$ cat config.mk
export PLATFORM = ihp-sg13g2
export DESIGN_NAME = seq_identifier
export DESIGN_NICKNAME = d
export VERILOG_FILES = /design/src/rtl/seq_identifier.sv
export SDC_FILE = /design/constraint.sdc
export NUM_CORES = 1
export LEC_CHECK = 0
export ABC_AREA = 0
export BUFFER_PORTS_ARGS = -buffer_cell sg13g2_buf_4
export CORE_AREA = 25 25 201 204
export CTS_CLUSTER_DIAMETER = 40
export DETAILED_ROUTE_END_ITERATION = 8
export DIE_AREA = 0 0 226 229
export PLACE_DENSITY = 0.78
export SLEW_MARGIN = 15
export SYNTH_ARGS = -nofsm -noshare
export SYNTH_HDL_FRONTEND = slang
export SYNTH_SLANG_ARGS = --single-unit
export TNS_END_PERCENT = 20
$ cat constraint.sdc
create_clock -name clk -period 1.5 [get_ports clk]
set_clock_uncertainty 0.2 [all_clocks]
set_input_delay 0.075 -clock clk [delete_from_list [all_inputs] [get_ports clk]]
set_output_delay 0.075 -clock clk [all_outputs]
set_load 0.01 [all_outputs]
$ cat src/rtl/seq_identifier.sv
// seq_identifier: identifies which of eight mod-256 generator sequences produced an 8-bit sample stream
module seq_identifier #(
  parameter int MIN_SAMPLES = 4
) (
  input  logic       clk,
  input  logic       reset,
  input  logic       sample_valid,
  input  logic [7:0] sample,
  input  logic       clear,
  output logic [7:0] match_mask,
  output logic [2:0] seq_id,
  output logic       locked,
  output logic       no_match,
  output logic [7:0] sample_count
);
  logic [7:0] sq_n, sq_sq, e3, tr_t, tr_k, fb_a, fb_b, pl_a, pl_b;
  logic [7:0] lc_a, lc_b, pd_a, pd_b, pd_c, sy_a, sy_b;
  logic [7:0] hits, next_mask;
  logic       restart;
  assign restart   = reset | clear;
  assign sq_sq     = sq_n * sq_n;
  assign hits      = {sample == sy_a, sample == pd_a, sample == lc_a, sample == pl_a,
                      sample == fb_a, sample == tr_t, sample == e3, sample == sq_sq};
  assign next_mask = match_mask & hits;
  assign locked    = (match_mask != 8'd0) && ((match_mask & (match_mask - 8'd1)) == 8'd0) &&
                     (sample_count >= 8'(MIN_SAMPLES));
  // seq_id picks the lowest surviving candidate, 0 when none survive
  always_comb begin
    seq_id = 3'd0;
    for (int i = 7; i >= 0; i--) if (match_mask[i]) seq_id = 3'(i);
  end
  // all reference models step on every accepted sample, eliminated or not
  always_ff @(posedge clk) begin
    if (restart) begin
      sq_n <= 8'd0;
      e3   <= 8'd1;
      tr_t <= 8'd0;
      tr_k <= 8'd1;
      fb_a <= 8'd1;
      fb_b <= 8'd1;
      pl_a <= 8'd0;
      pl_b <= 8'd1;
      lc_a <= 8'd2;
      lc_b <= 8'd1;
      pd_a <= 8'd1;
      pd_b <= 8'd1;
      pd_c <= 8'd1;
      sy_a <= 8'd2;
      sy_b <= 8'd3;
    end else if (sample_valid) begin
      sq_n <= sq_n + 8'd1;
      e3   <= e3 + e3 + e3;
      tr_t <= tr_t + tr_k;
      tr_k <= tr_k + 8'd1;
      fb_a <= fb_b;
      fb_b <= fb_a + fb_b;
      pl_a <= pl_b;
      pl_b <= pl_b + pl_b + pl_a;
      lc_a <= lc_b;
      lc_b <= lc_a + lc_b;
      pd_a <= pd_b;
      pd_b <= pd_c;
      pd_c <= pd_a + pd_b;
      sy_a <= sy_b;
      sy_b <= sy_b * (sy_b - 8'd1) + 8'd1;
    end
  end
  // candidate elimination, sticky no-match and saturating sample counter
  always_ff @(posedge clk) begin
    if (restart) begin
      match_mask   <= 8'hFF;
      no_match     <= 1'b0;
      sample_count <= 8'd0;
    end else if (sample_valid) begin
      match_mask   <= next_mask;
      no_match     <= no_match | (next_mask == 8'd0);
      sample_count <= sample_count + {7'd0, sample_count != 8'hFF};
    end
  end
endmodule

==> out/results.ini, run 1 <==
[status]
status=finished, violations left
violations=fanout limit, setup timing

[synth]
netlist_area_um2=15200
synth.distinct_cells=34
ys_warn_count=1
synth_area_leaders=dfrbpq_1, nand2_1, xnor2_1
synth_area_per_cell_um2=14.5
ys_ff_latch=131
yosys.area.top_type=dfrbpq_1
synth_top_area_frac=0.423
ys_seq_area_frac=0.423
netlist_instances=1048

[final_layout]
final_util=0.621
num_antenna_cells=0
layout_commonest_cell=nand2_1
area_growth_pct=24.7
nets=1340
fin_cells=1329
design_area_um2=18900
drive_above_1_share=0.119
final_cell_mix=nand2_1, tiehi, buf_1, nor2_1, dfrbpq_1

[critical_path]
r2r_end=match_mask[0]$_SDFFE_PP1P_
cp_max_fo=3
ff2ff_setup_slack_ps=-30
worstSetupStartpointType=register
crit_required_ps=1220
reg2reg_depth=9
rr_startpoint=sq_n[1]$_SDFFE_PP0P_
worst_setup_path_end_kind=output pin
cp.arrival_ps=1320
critPathKind=register to output pin

[place]
placedCellCount=1240
gp_congestion=0.532
dpl_cell_area_um2=16800
dp_hpwl_um=19700
io_buffers=32

[drt]
firstDrtPassIters=4
wl_metal4_um=1220
num_vias=7453
routedWlPerCell_um=21.2
metal2Wirelength_um=15000
drt-vias-per-instance=5.61
wl_metal3_um=12000
drtAntennaViolNets=0
drc=0
wl_um=28200
drt_iter0_markers=392

[timing]
max-slew-margin-rel=0.856
rsz0062_at_grt=true
fin_crit_sh=1.06
setup_tns_ps=-173
final_max_slew_viol_count=0
fmax_mhz=627
drv_fanout=1
tightest_slew_ps=361
setup_viol=4
fin_ws_ps=-95.2
hold_ws_ps=96.0
hold_viol=0
post-route-min-period_ps=1600

[floorplan]
die_w_um=226
dieArea_um2=51800
coreArea_um2=30500
die_height_um=229
nWellTaps=0
rows=46
start_util=0.498
ios=33

[min_path]
hold_start=pd_c[3]$_SDFFE_PP0P_
worstHoldPathCells=2
hold_path.class=register to register
min_to=pd_b[3]$_SDFFE_PP0P_

[power_and_ir_drop]
peakVddDrop_mv=7.09
p_leak_nw=848
clockPowerShare=0.458
power_density_nw_per_um2=513
p_sw_mw=1.60
power_frac_seq=0.493
internal-power_mw=8.10
power_frac_comb=0.049
swShare=0.165

[cts]
clk_latency_ps=380
ctsHtreeMaxLevel=5
root_buffer=buf_8
cts.sinks=131
clk_pin_slew_ps=20
tritoncts=done
numCtsBuffers=49
cts.path.max_buffers=3

[global_route]
first_global_vias=7351
antenna_found_initial=0
overflow=0
grt_pass1_wl_um=44900
track_usage=0.0725
grt_max_degree=17

[flow_run]
drv_cap=0

layout make-up:
cell class	instances	area, um^2
Clock buffer	49	1500
Clock inverter	3	16.3
Fill cell	1520	11600
Inverter	26	145
Multi-Input combinational cell	788	7850
Sequential cell	131	6460
Tie cell	131	951
Timing Repair Buffer	201	1990
through the flow:
stage | worst slack (ps) | total power [mW]
2_1_floorplan | 23.7 | 5.09
3_3_place_gp | 30.3 | 5.23
3_5_place_dp | -74.9 | 5.24
4_1_cts | -134 | 9.72
5_1_grt | -211 | 10.0
6_report | -95.2 | 9.71
synth_stat cells:
master,number
a21o_1,11
buf_1,86
a21oi_1,98
and4_1,1
a21oi_2,1
buf_2,10
nand2b_1,13
nand3b_1,8
or2_1,13
nand3_1,31
or4_2,1
inv_1,26
nor4_1,9
buf_4,2
nand4_1,14
xor2_1,69
nand2_1,159
nor3_2,2
o21ai_1,53
or4_1,1
dfrbpq_1,131
or3_2,2
and3_1,6
tiehi,1
or3_1,12
a221oi_1,6
nor2_1,128
buf_8,4
and2_1,17
a22oi_1,11
mux2_1,7
nor2b_1,12
nor3_1,27
xnor2_1,76
how the worst max path moves through the flow:
stage | startpoint | endpoint | depth (start not counted)
after floorplan | sq_n[4]$_SDFFE_PP0P_ | match_mask[0]$_SDFFE_PP1P_ | 8
after global placement | sq_n[0]$_SDFFE_PP0P_ | match_mask[0]$_SDFFE_PP1P_ | 8
after detailed placement | sq_n[0]$_SDFFE_PP0P_ | match_mask[0]$_SDFFE_PP1P_ | 7
after CTS | match_mask[0]$_SDFFE_PP1P_ | locked | 7
after global routing | match_mask[2]$_SDFFE_PP1P_ | locked | 7
final | match_mask[2]$_SDFFE_PP1P_ | locked | 7
logic make-up (layout without fill, tap and decap cells):
group | after synthesis | in the layout | share of synthesized area
AND/OR/NAND/NOR | 456 | 456 | 0.250
multiplexers | 7 | 7 | 0.00838
buffers and inverters | 128 | 279 | 0.0646
other | 1 | 131 | 0.000479
AO/OA/AOI/OAI | 180 | 180 | 0.114
XOR/XNOR | 145 | 145 | 0.139
flip-flops | 131 | 131 | 0.423
registers in the layout, indices dropped and copies added (netlist names), 7 cells and up:
| register | count |
|---|---|
| fb_a | 8 |
| fb_b | 8 |
| lc_a | 8 |
| lc_b | 8 |
| match_mask | 8 |
| pd_a | 8 |
| pd_b | 8 |
| pd_c | 8 |
| pl_a | 8 |
| pl_b | 8 |
| sample_count | 8 |
| sq_n | 7 |
| sy_a | 7 |
| tr_k | 8 |
| tr_t | 8 |
critical path, cell delays in order, from the launching register on:
cell      delay, ps
dfrbpq_2        180
or4_1           260
nor2_2           90
a21oi_2          60
o21ai_1          90
o21ai_1          60
a21oi_1          80
buf_4           110
power by group through the flow:
stage               Combinational [mW]  Clock [mW]  Sequential [mW]
finish                           0.476        4.45             4.78
global route                     0.527        4.69             4.78
CTS                              0.458        4.49             4.77
detailed placement               0.430           0             4.81
global placement                 0.423           0             4.81
floorplan                        0.288           0             4.80
per-layer routing:
metal / track usage / up-vias / part of all wire
Metal2: 0.186 / 3286 / 0.53
Metal5: 0 / - / 0
Metal4: 0.00248 / 0 / 0.043
Metal3: 0.110 / 199 / 0.43
Metal1: - / 3968 / -
what timing repair did:
item | in CTS | in global routing
endpoints found under the setup margin | 6 | 55
hold buffers | 13 | 0
setup buffers | 2 | 23
endpoints found under the hold margin | 65 | 0
pin swaps | 4 | 44
resized for setup | 10 | 46
(Power assumes the default switching activity.)
==> run 2, diff against run 1 <==
Settings changed: CORE_AREA 25 25 201 204 to 25 25 193 196, CTS_CLUSTER_SIZE from default to 8, DIE_AREA 0 0 226 229 to 0 0 218 221, PLACE_DENSITY 0.78 to 0.84.
==> run 2 against run 1 <==
Against the previous run:
- the flow still finishes with violations (fanout limit, setup timing)
- wire length rose by 4.3%
- sequential power barely moved
- sequential share of layout area rose by 0.63 points
- worst hold slack got worse by 59 ps
- first-iteration DRC count rose by 19%
==> out/results.ini, run 2 (same netlist as run 1, synthesis figures left out) <==
[drt]
highest_layer=Metal5  ; was Metal4
num_vias=7526  ; was 7453
drt-vias-per-instance=5.78  ; was 5.61
drtAntennaViolNets=0  ; unchanged
wl_um=29400  ; was 28200 um
metal2Wirelength_um=16200  ; was 15000 um
drc=0  ; unchanged
firstDrtPassIters=4  ; unchanged
wl_metal3_um=11800  ; was 12000 um
routedWlPerCell_um=22.6  ; was 21.2 um
wl_metal4_um=1380  ; was 1220 um
drt_iter0_markers=468  ; was 392

[timing]
setup_viol=9  ; was 4
hold_ws_ps=37.2  ; was 96.0 ps
tightest_slew_ps=444  ; was 361 ps
fin_crit_sh=1.08  ; was 1.06
fmax_mhz=615  ; was 627 MHz
final_max_slew_viol_count=0  ; unchanged
post-route-min-period_ps=1630  ; was 1600 ps
hold_viol=0  ; unchanged
fin_ws_ps=-126  ; was -95.2 ps
drv_fanout=1  ; unchanged
rsz0062_at_grt=true  ; unchanged
max-slew-margin-rel=0.823  ; was 0.856

[critical_path]
crit_required_ps=1220  ; about the same
critical-path-max-stage-delay_ps=270  ; was 260 ps
cp_cell_sequence=or4_1 > nor2_2 > a21oi_2 > o21ai_1 > o21ai_1 > a21oi_1 > buf_4  ; unchanged
cp.arrival_ps=1350  ; was 1320 ps
worst_setup_path_end_kind=output pin  ; unchanged
critPathKind=register to output pin  ; unchanged
cp_max_fo=3  ; unchanged
critical-path-top-delay-family=simple AND/OR/NAND/NOR gates  ; unchanged
cpMaxStageDelayCell=or4_1  ; unchanged
worstSetupStartpointType=register  ; unchanged
path_buf_inv=1  ; unchanged
crit_top_cell=o21ai_1  ; unchanged

[global_route]
overflow=0  ; unchanged
first_global_vias=7269  ; was 7351
antenna_found_initial=0  ; unchanged
track_usage=0.0814  ; was 0.0725
grt_pass1_wl_um=46700  ; was 44900 um
grt_max_degree=17  ; unchanged

[final_layout]
drive_above_1_share=0.102  ; was 0.119
layout_commonest_cell=nand2_1  ; unchanged
nFillCells=1300  ; was 1520
final_cell_mix=nand2_1, tiehi, nor2_1, dfrbpq_1, buf_1  ; was nand2_1, tiehi, buf_1, nor2_1, dfrbpq_1
area_growth_pct=22.4  ; was 24.7%
nets=1312  ; was 1340
num_antenna_cells=0  ; unchanged

[cts]
clk_latency_ps=380  ; about the same
ctsHtreeMaxLevel=5  ; unchanged
cts.sinks=131  ; unchanged
cts.path.max_buffers=3  ; unchanged
numCtsBuffers=49  ; unchanged
tritoncts=done  ; unchanged
clk_pin_slew_ps=30  ; was 20 ps
root_buffer=buf_8  ; unchanged

[power_and_ir_drop]
peakVddDrop_mv=15.3  ; was 7.09 mV
p_leak_nw=705  ; was 848 nW
power_density_nw_per_um2=524  ; was 513 nW/um^2

[floorplan]
rows=44  ; was 46
die_height_um=221  ; was 229 um
coreArea_um2=27900  ; was 30500 um^2
nWellTaps=0  ; unchanged
dieArea_um2=48200  ; was 51800 um^2
ios=33  ; unchanged
die_w_um=218  ; was 226 um
start_util=0.544  ; was 0.498

[status]
status=finished, violations left  ; unchanged
violations=fanout limit, setup timing  ; unchanged

[place]
io_buffers=32  ; unchanged
gp_congestion=0.540  ; was 0.532
dp_hpwl_um=20100  ; was 19700 um
dp_worst_setup_slack_ps=-7.16  ; was -74.9 ps

[flow_run]
drv_cap=0  ; unchanged

[min_path]
hold_path.class=input port to register  ; was register to register

==> run 2: worst paths after layout <==
path	from	endpoint	slack (ps)	cells after the start
max reg2reg	tr_k[1]$_SDFFE_PP0P_	tr_t[7]$_SDFFE_PP0P_	-60	8
min reg2reg	pd_c[5]$_SDFFE_PP0P_	pd_b[5]$_SDFFE_PP0P_	100	2
max	match_mask[0]$_SDFFE_PP1P_	locked	-130	7
min	sample[2]	match_mask[3]$_SDFFE_PP1P_	40	7
==> run 2: worst reg2reg max path: cells and delay by family, from the launching register on <==
family / cells / stage delay, ps
simple gates: 2 / 230
flops: 1 / 210
compound gates: 5 / 670
buf+inv: 1 / 130
==> run 2: power breakdown <==
group | switching, mW | total (mW) | internal (mW)
clock | 1.31 | 4.47 | 3.16
combinational | 0.291 | 0.468 | 0.177
sequential | 0.0317 | 4.78 | 4.75
==> run 2: per-layer routing <==
layer / vias up / GRT usage
Metal1: 3906 / -
Metal2: 3388 / 0.218
Metal3: 230 / 0.116
Metal4: 2 / 0.00369
Metal5: - / 0
==> run 2: through the flow <==
stage / total power [mW] / setup TNS, ps / std cells / area (um^2) / utilization
after floorplan: 5.09 / 0 / 1178 / 16100 / -
after global placement: 5.21 / 0 / 1228 / 16700 / 0.598
after detailed placement: 5.23 / -8.72 / 1228 / 16700 / 0.598
after CTS: 9.72 / -2300 / 1298 / 18500 / 0.662
after global routing: 9.98 / -1290 / 1301 / 18600 / 0.666
final: 9.72 / -370 / 1301 / 18600 / 0.666
==> run 2: timing repair <==
item | 4_1_cts | 5_1_grt
endpoints found under the hold margin | 47 | 0
resized for setup | 8 | 29
setup buffers | 4 | 4
pin swaps | 3 | 34
endpoints found under the setup margin | 5 | 67
hold buffers | 14 | 0
==> run 2: area by class of cell <==
class / instances / area, um^2 / area share
Clock buffer: 49 / 1500 / 0.0811
Tie cell: 131 / 951 / 0.0512
Inverter: 26 / 142 / 0.00763
Clock inverter: 3 / 16.3 / 0.000880
Sequential cell: 131 / 6450 / 0.348
Timing Repair Buffer: 173 / 1670 / 0.0903
Multi-Input combinational cell: 788 / 7810 / 0.421
==> run 3, diff against run 2 <==
Settings changed: MAX_ROUTING_LAYER from default to Metal4.
==> run 3 against run 2 <==
Against the previous run:
- fmax up 0.89%
- critical endpoint unchanged
- count of clock-buffer cells in the layout unchanged
- the flow still finishes with violations (fanout limit, setup timing)
- largest cell class unchanged
- combinational power hardly changed
- flip-flop and latch count did not move
==> out/results.ini, run 3 (same netlist as run 1, synthesis figures left out) <==
[status]
status=finished, violations left  ; unchanged
violations=fanout limit, setup timing  ; unchanged

[critical_path]
cp_cell_sequence=or4_1 > nor2_2 > a21oi_2 > o21ai_1 > o21ai_1 > a21oi_1 > buf_4  ; unchanged
cp.arrival_ps=1340  ; was 1350 ps
reg2reg_depth=7  ; was 8
critical-path-max-stage-delay_ps=270  ; about the same
cpMaxStageDelayCell=or4_1  ; unchanged
crit_top_cell=o21ai_1  ; unchanged
rr_startpoint=sq_n[0]$_SDFFE_PP0P_  ; was tr_k[1]$_SDFFE_PP0P_
crit_required_ps=1220  ; about the same
worstSetupStartpointType=register  ; unchanged
cp_max_fo=3  ; unchanged
crit_start=match_mask[1]$_SDFFE_PP1P_  ; was match_mask[0]$_SDFFE_PP1P_
worst_setup_path_end_kind=output pin  ; unchanged
ff2ff_setup_slack_ps=-50  ; was -60 ps
r2r_end=no_match$_SDFFE_PP0P_  ; was tr_t[7]$_SDFFE_PP0P_
critPathKind=register to output pin  ; unchanged

[drt]
firstDrtPassIters=4  ; unchanged
drtAntennaViolNets=0  ; unchanged
drt-vias-per-instance=5.78  ; about the same
wl_metal4_um=1490  ; was 1380 um
num_vias=7521  ; was 7526
routedWlPerCell_um=22.6  ; about the same
drt_iter0_markers=419  ; was 468
wl_metal3_um=11800  ; about the same
drc=0  ; unchanged
metal2Wirelength_um=16000  ; was 16200 um
wl_um=29400  ; about the same

[final_layout]
drive_above_1_share=0.0998  ; was 0.102
num_antenna_cells=0  ; unchanged
nets=1313  ; was 1312
final_cell_mix=nand2_1, tiehi, nor2_1, dfrbpq_1, buf_1  ; unchanged
final_util=0.666  ; about the same
area_growth_pct=22.3  ; was 22.4%
design_area_um2=18600  ; about the same
layout_commonest_cell=nand2_1  ; unchanged

[min_path]
worstHoldPathCells=7  ; unchanged
min_to=match_mask[3]$_SDFFE_PP1P_  ; unchanged
hold_path.class=input port to register  ; unchanged
hold_start=sample[2]  ; unchanged

[timing]
post-route-min-period_ps=1610  ; was 1630 ps
fmax_mhz=621  ; was 615 MHz
rsz0062_at_grt=true  ; unchanged
hold_viol=0  ; unchanged
drv_fanout=1  ; unchanged
final_max_slew_viol_count=0  ; unchanged
setup_tns_ps=-368  ; was -370 ps
max-slew-margin-rel=0.822  ; was 0.823
fin_ws_ps=-111  ; was -126 ps
hold_ws_ps=33.1  ; was 37.2 ps
fin_crit_sh=1.07  ; was 1.08
setup_viol=8  ; was 9
tightest_slew_ps=447  ; was 444 ps

[power_and_ir_drop]
power_mw=9.71  ; was 9.72 mW
peakVddDrop_mv=15.1  ; was 15.3 mV
power_density_nw_per_um2=523  ; was 524 nW/um^2
p_leak_nw=705  ; about the same

[place]
io_buffers=32  ; unchanged
dpl_cell_area_um2=16700  ; unchanged
dp_hpwl_um=20100  ; unchanged
gp_congestion=0.672  ; was 0.540

[floorplan]
coreArea_um2=27900  ; unchanged
rows=44  ; unchanged
die_height_um=221  ; unchanged
dieArea_um2=48200  ; unchanged
nWellTaps=0  ; unchanged
ios=33  ; unchanged
start_util=0.544  ; unchanged
die_w_um=218  ; unchanged

[global_route]
overflow=0  ; unchanged
antenna_found_initial=0  ; unchanged
grt_pass1_wl_um=46800  ; was 46700 um
grt_max_degree=17  ; unchanged
track_usage=0.113  ; was 0.0814
first_global_vias=7332  ; was 7269

[cts]
ctsHtreeMaxLevel=5  ; unchanged
clk_pin_slew_ps=20  ; was 30 ps
tritoncts=done  ; unchanged
cts.path.max_buffers=3  ; unchanged
clk_latency_ps=370  ; was 380 ps
numCtsBuffers=49  ; unchanged
root_buffer=buf_8  ; unchanged
cts.sinks=131  ; unchanged

[flow_run]
drv_cap=0  ; unchanged

[run 3: changes by cell type in the layout (fill, tap and decap cells not counted)]
cell | previous run | this run
dfrbpq_2 | 19 | 17
a21o_2 | 1 | 0
nor3_2 | 4 | 3
buf_2 | 12 | 13
a21o_1 | 10 | 11
nor3_1 | 25 | 26
dfrbpq_1 | 112 | 114
[run 3: cell type report]
| type | instances | area (um^2) |
|---|---|---|
| Fill cell | 1301 | 9310 |
| Tie cell | 131 | 951 |
| Inverter | 26 | 142 |
| Timing Repair Buffer | 174 | 1680 |
| Clock inverter | 3 | 16.3 |
| Clock buffer | 49 | 1500 |
| Multi-Input combinational cell | 788 | 7810 |
| Sequential cell | 131 | 6450 |
[run 3: power by group]
part | internal, mW | switching [mW]
clock | 3.16 | 1.30
combinational | 0.177 | 0.290
sequential | 4.75 | 0.0319
total | 8.09 | 1.62
[run 3: timing repair]
action                                  4_1_cts  5_1_grt
setup buffers                                 4        5
hold buffers                                 14        0
endpoints found under the setup margin        5       62
endpoints found under the hold margin        47        0
resized for setup                             8       25
pin swaps                                     3       28
[run 3: how the worst max path moves through the flow]
stage / endpoint / slack [ps] / cells after the start
after floorplan: match_mask[0]$_SDFFE_PP1P_ / 20 / 8
after global placement: match_mask[0]$_SDFFE_PP1P_ / 30 / 7
after detailed placement: tr_t[5]$_SDFFE_PP0P_ / -7 / 7
after CTS: locked / -130 / 7
after global routing: locked / -220 / 7
final: locked / -110 / 7
[run 3: critical path, delay by kind of cell, from the launching register on]
kind	cells	cell delay [ps]
buffers and inverters	1	110
DFF	1	190
and+or+nand+nor	2	360
AOI/OAI and AO/OA	4	320
[run 3: routing by layer]
layer | part of all wire | GRT usage
Metal3 | 0.40 | 0.116
Metal2 | 0.55 | 0.218
Metal4 | 0.051 | 0.00369
Metal5 | 0 | -
[run 3: per-stage QoR]
| stage | std cells | setup WS [ps] |
|---|---|---|
| 2_1_floorplan | 1178 | 23.7 |
| 3_5_place_dp | 1228 | -7.16 |
| 6_report | 1302 | -111 |
| 5_1_grt | 1302 | -222 |
| 4_1_cts | 1298 | -130 |
| 3_3_place_gp | 1228 | 34.1 |
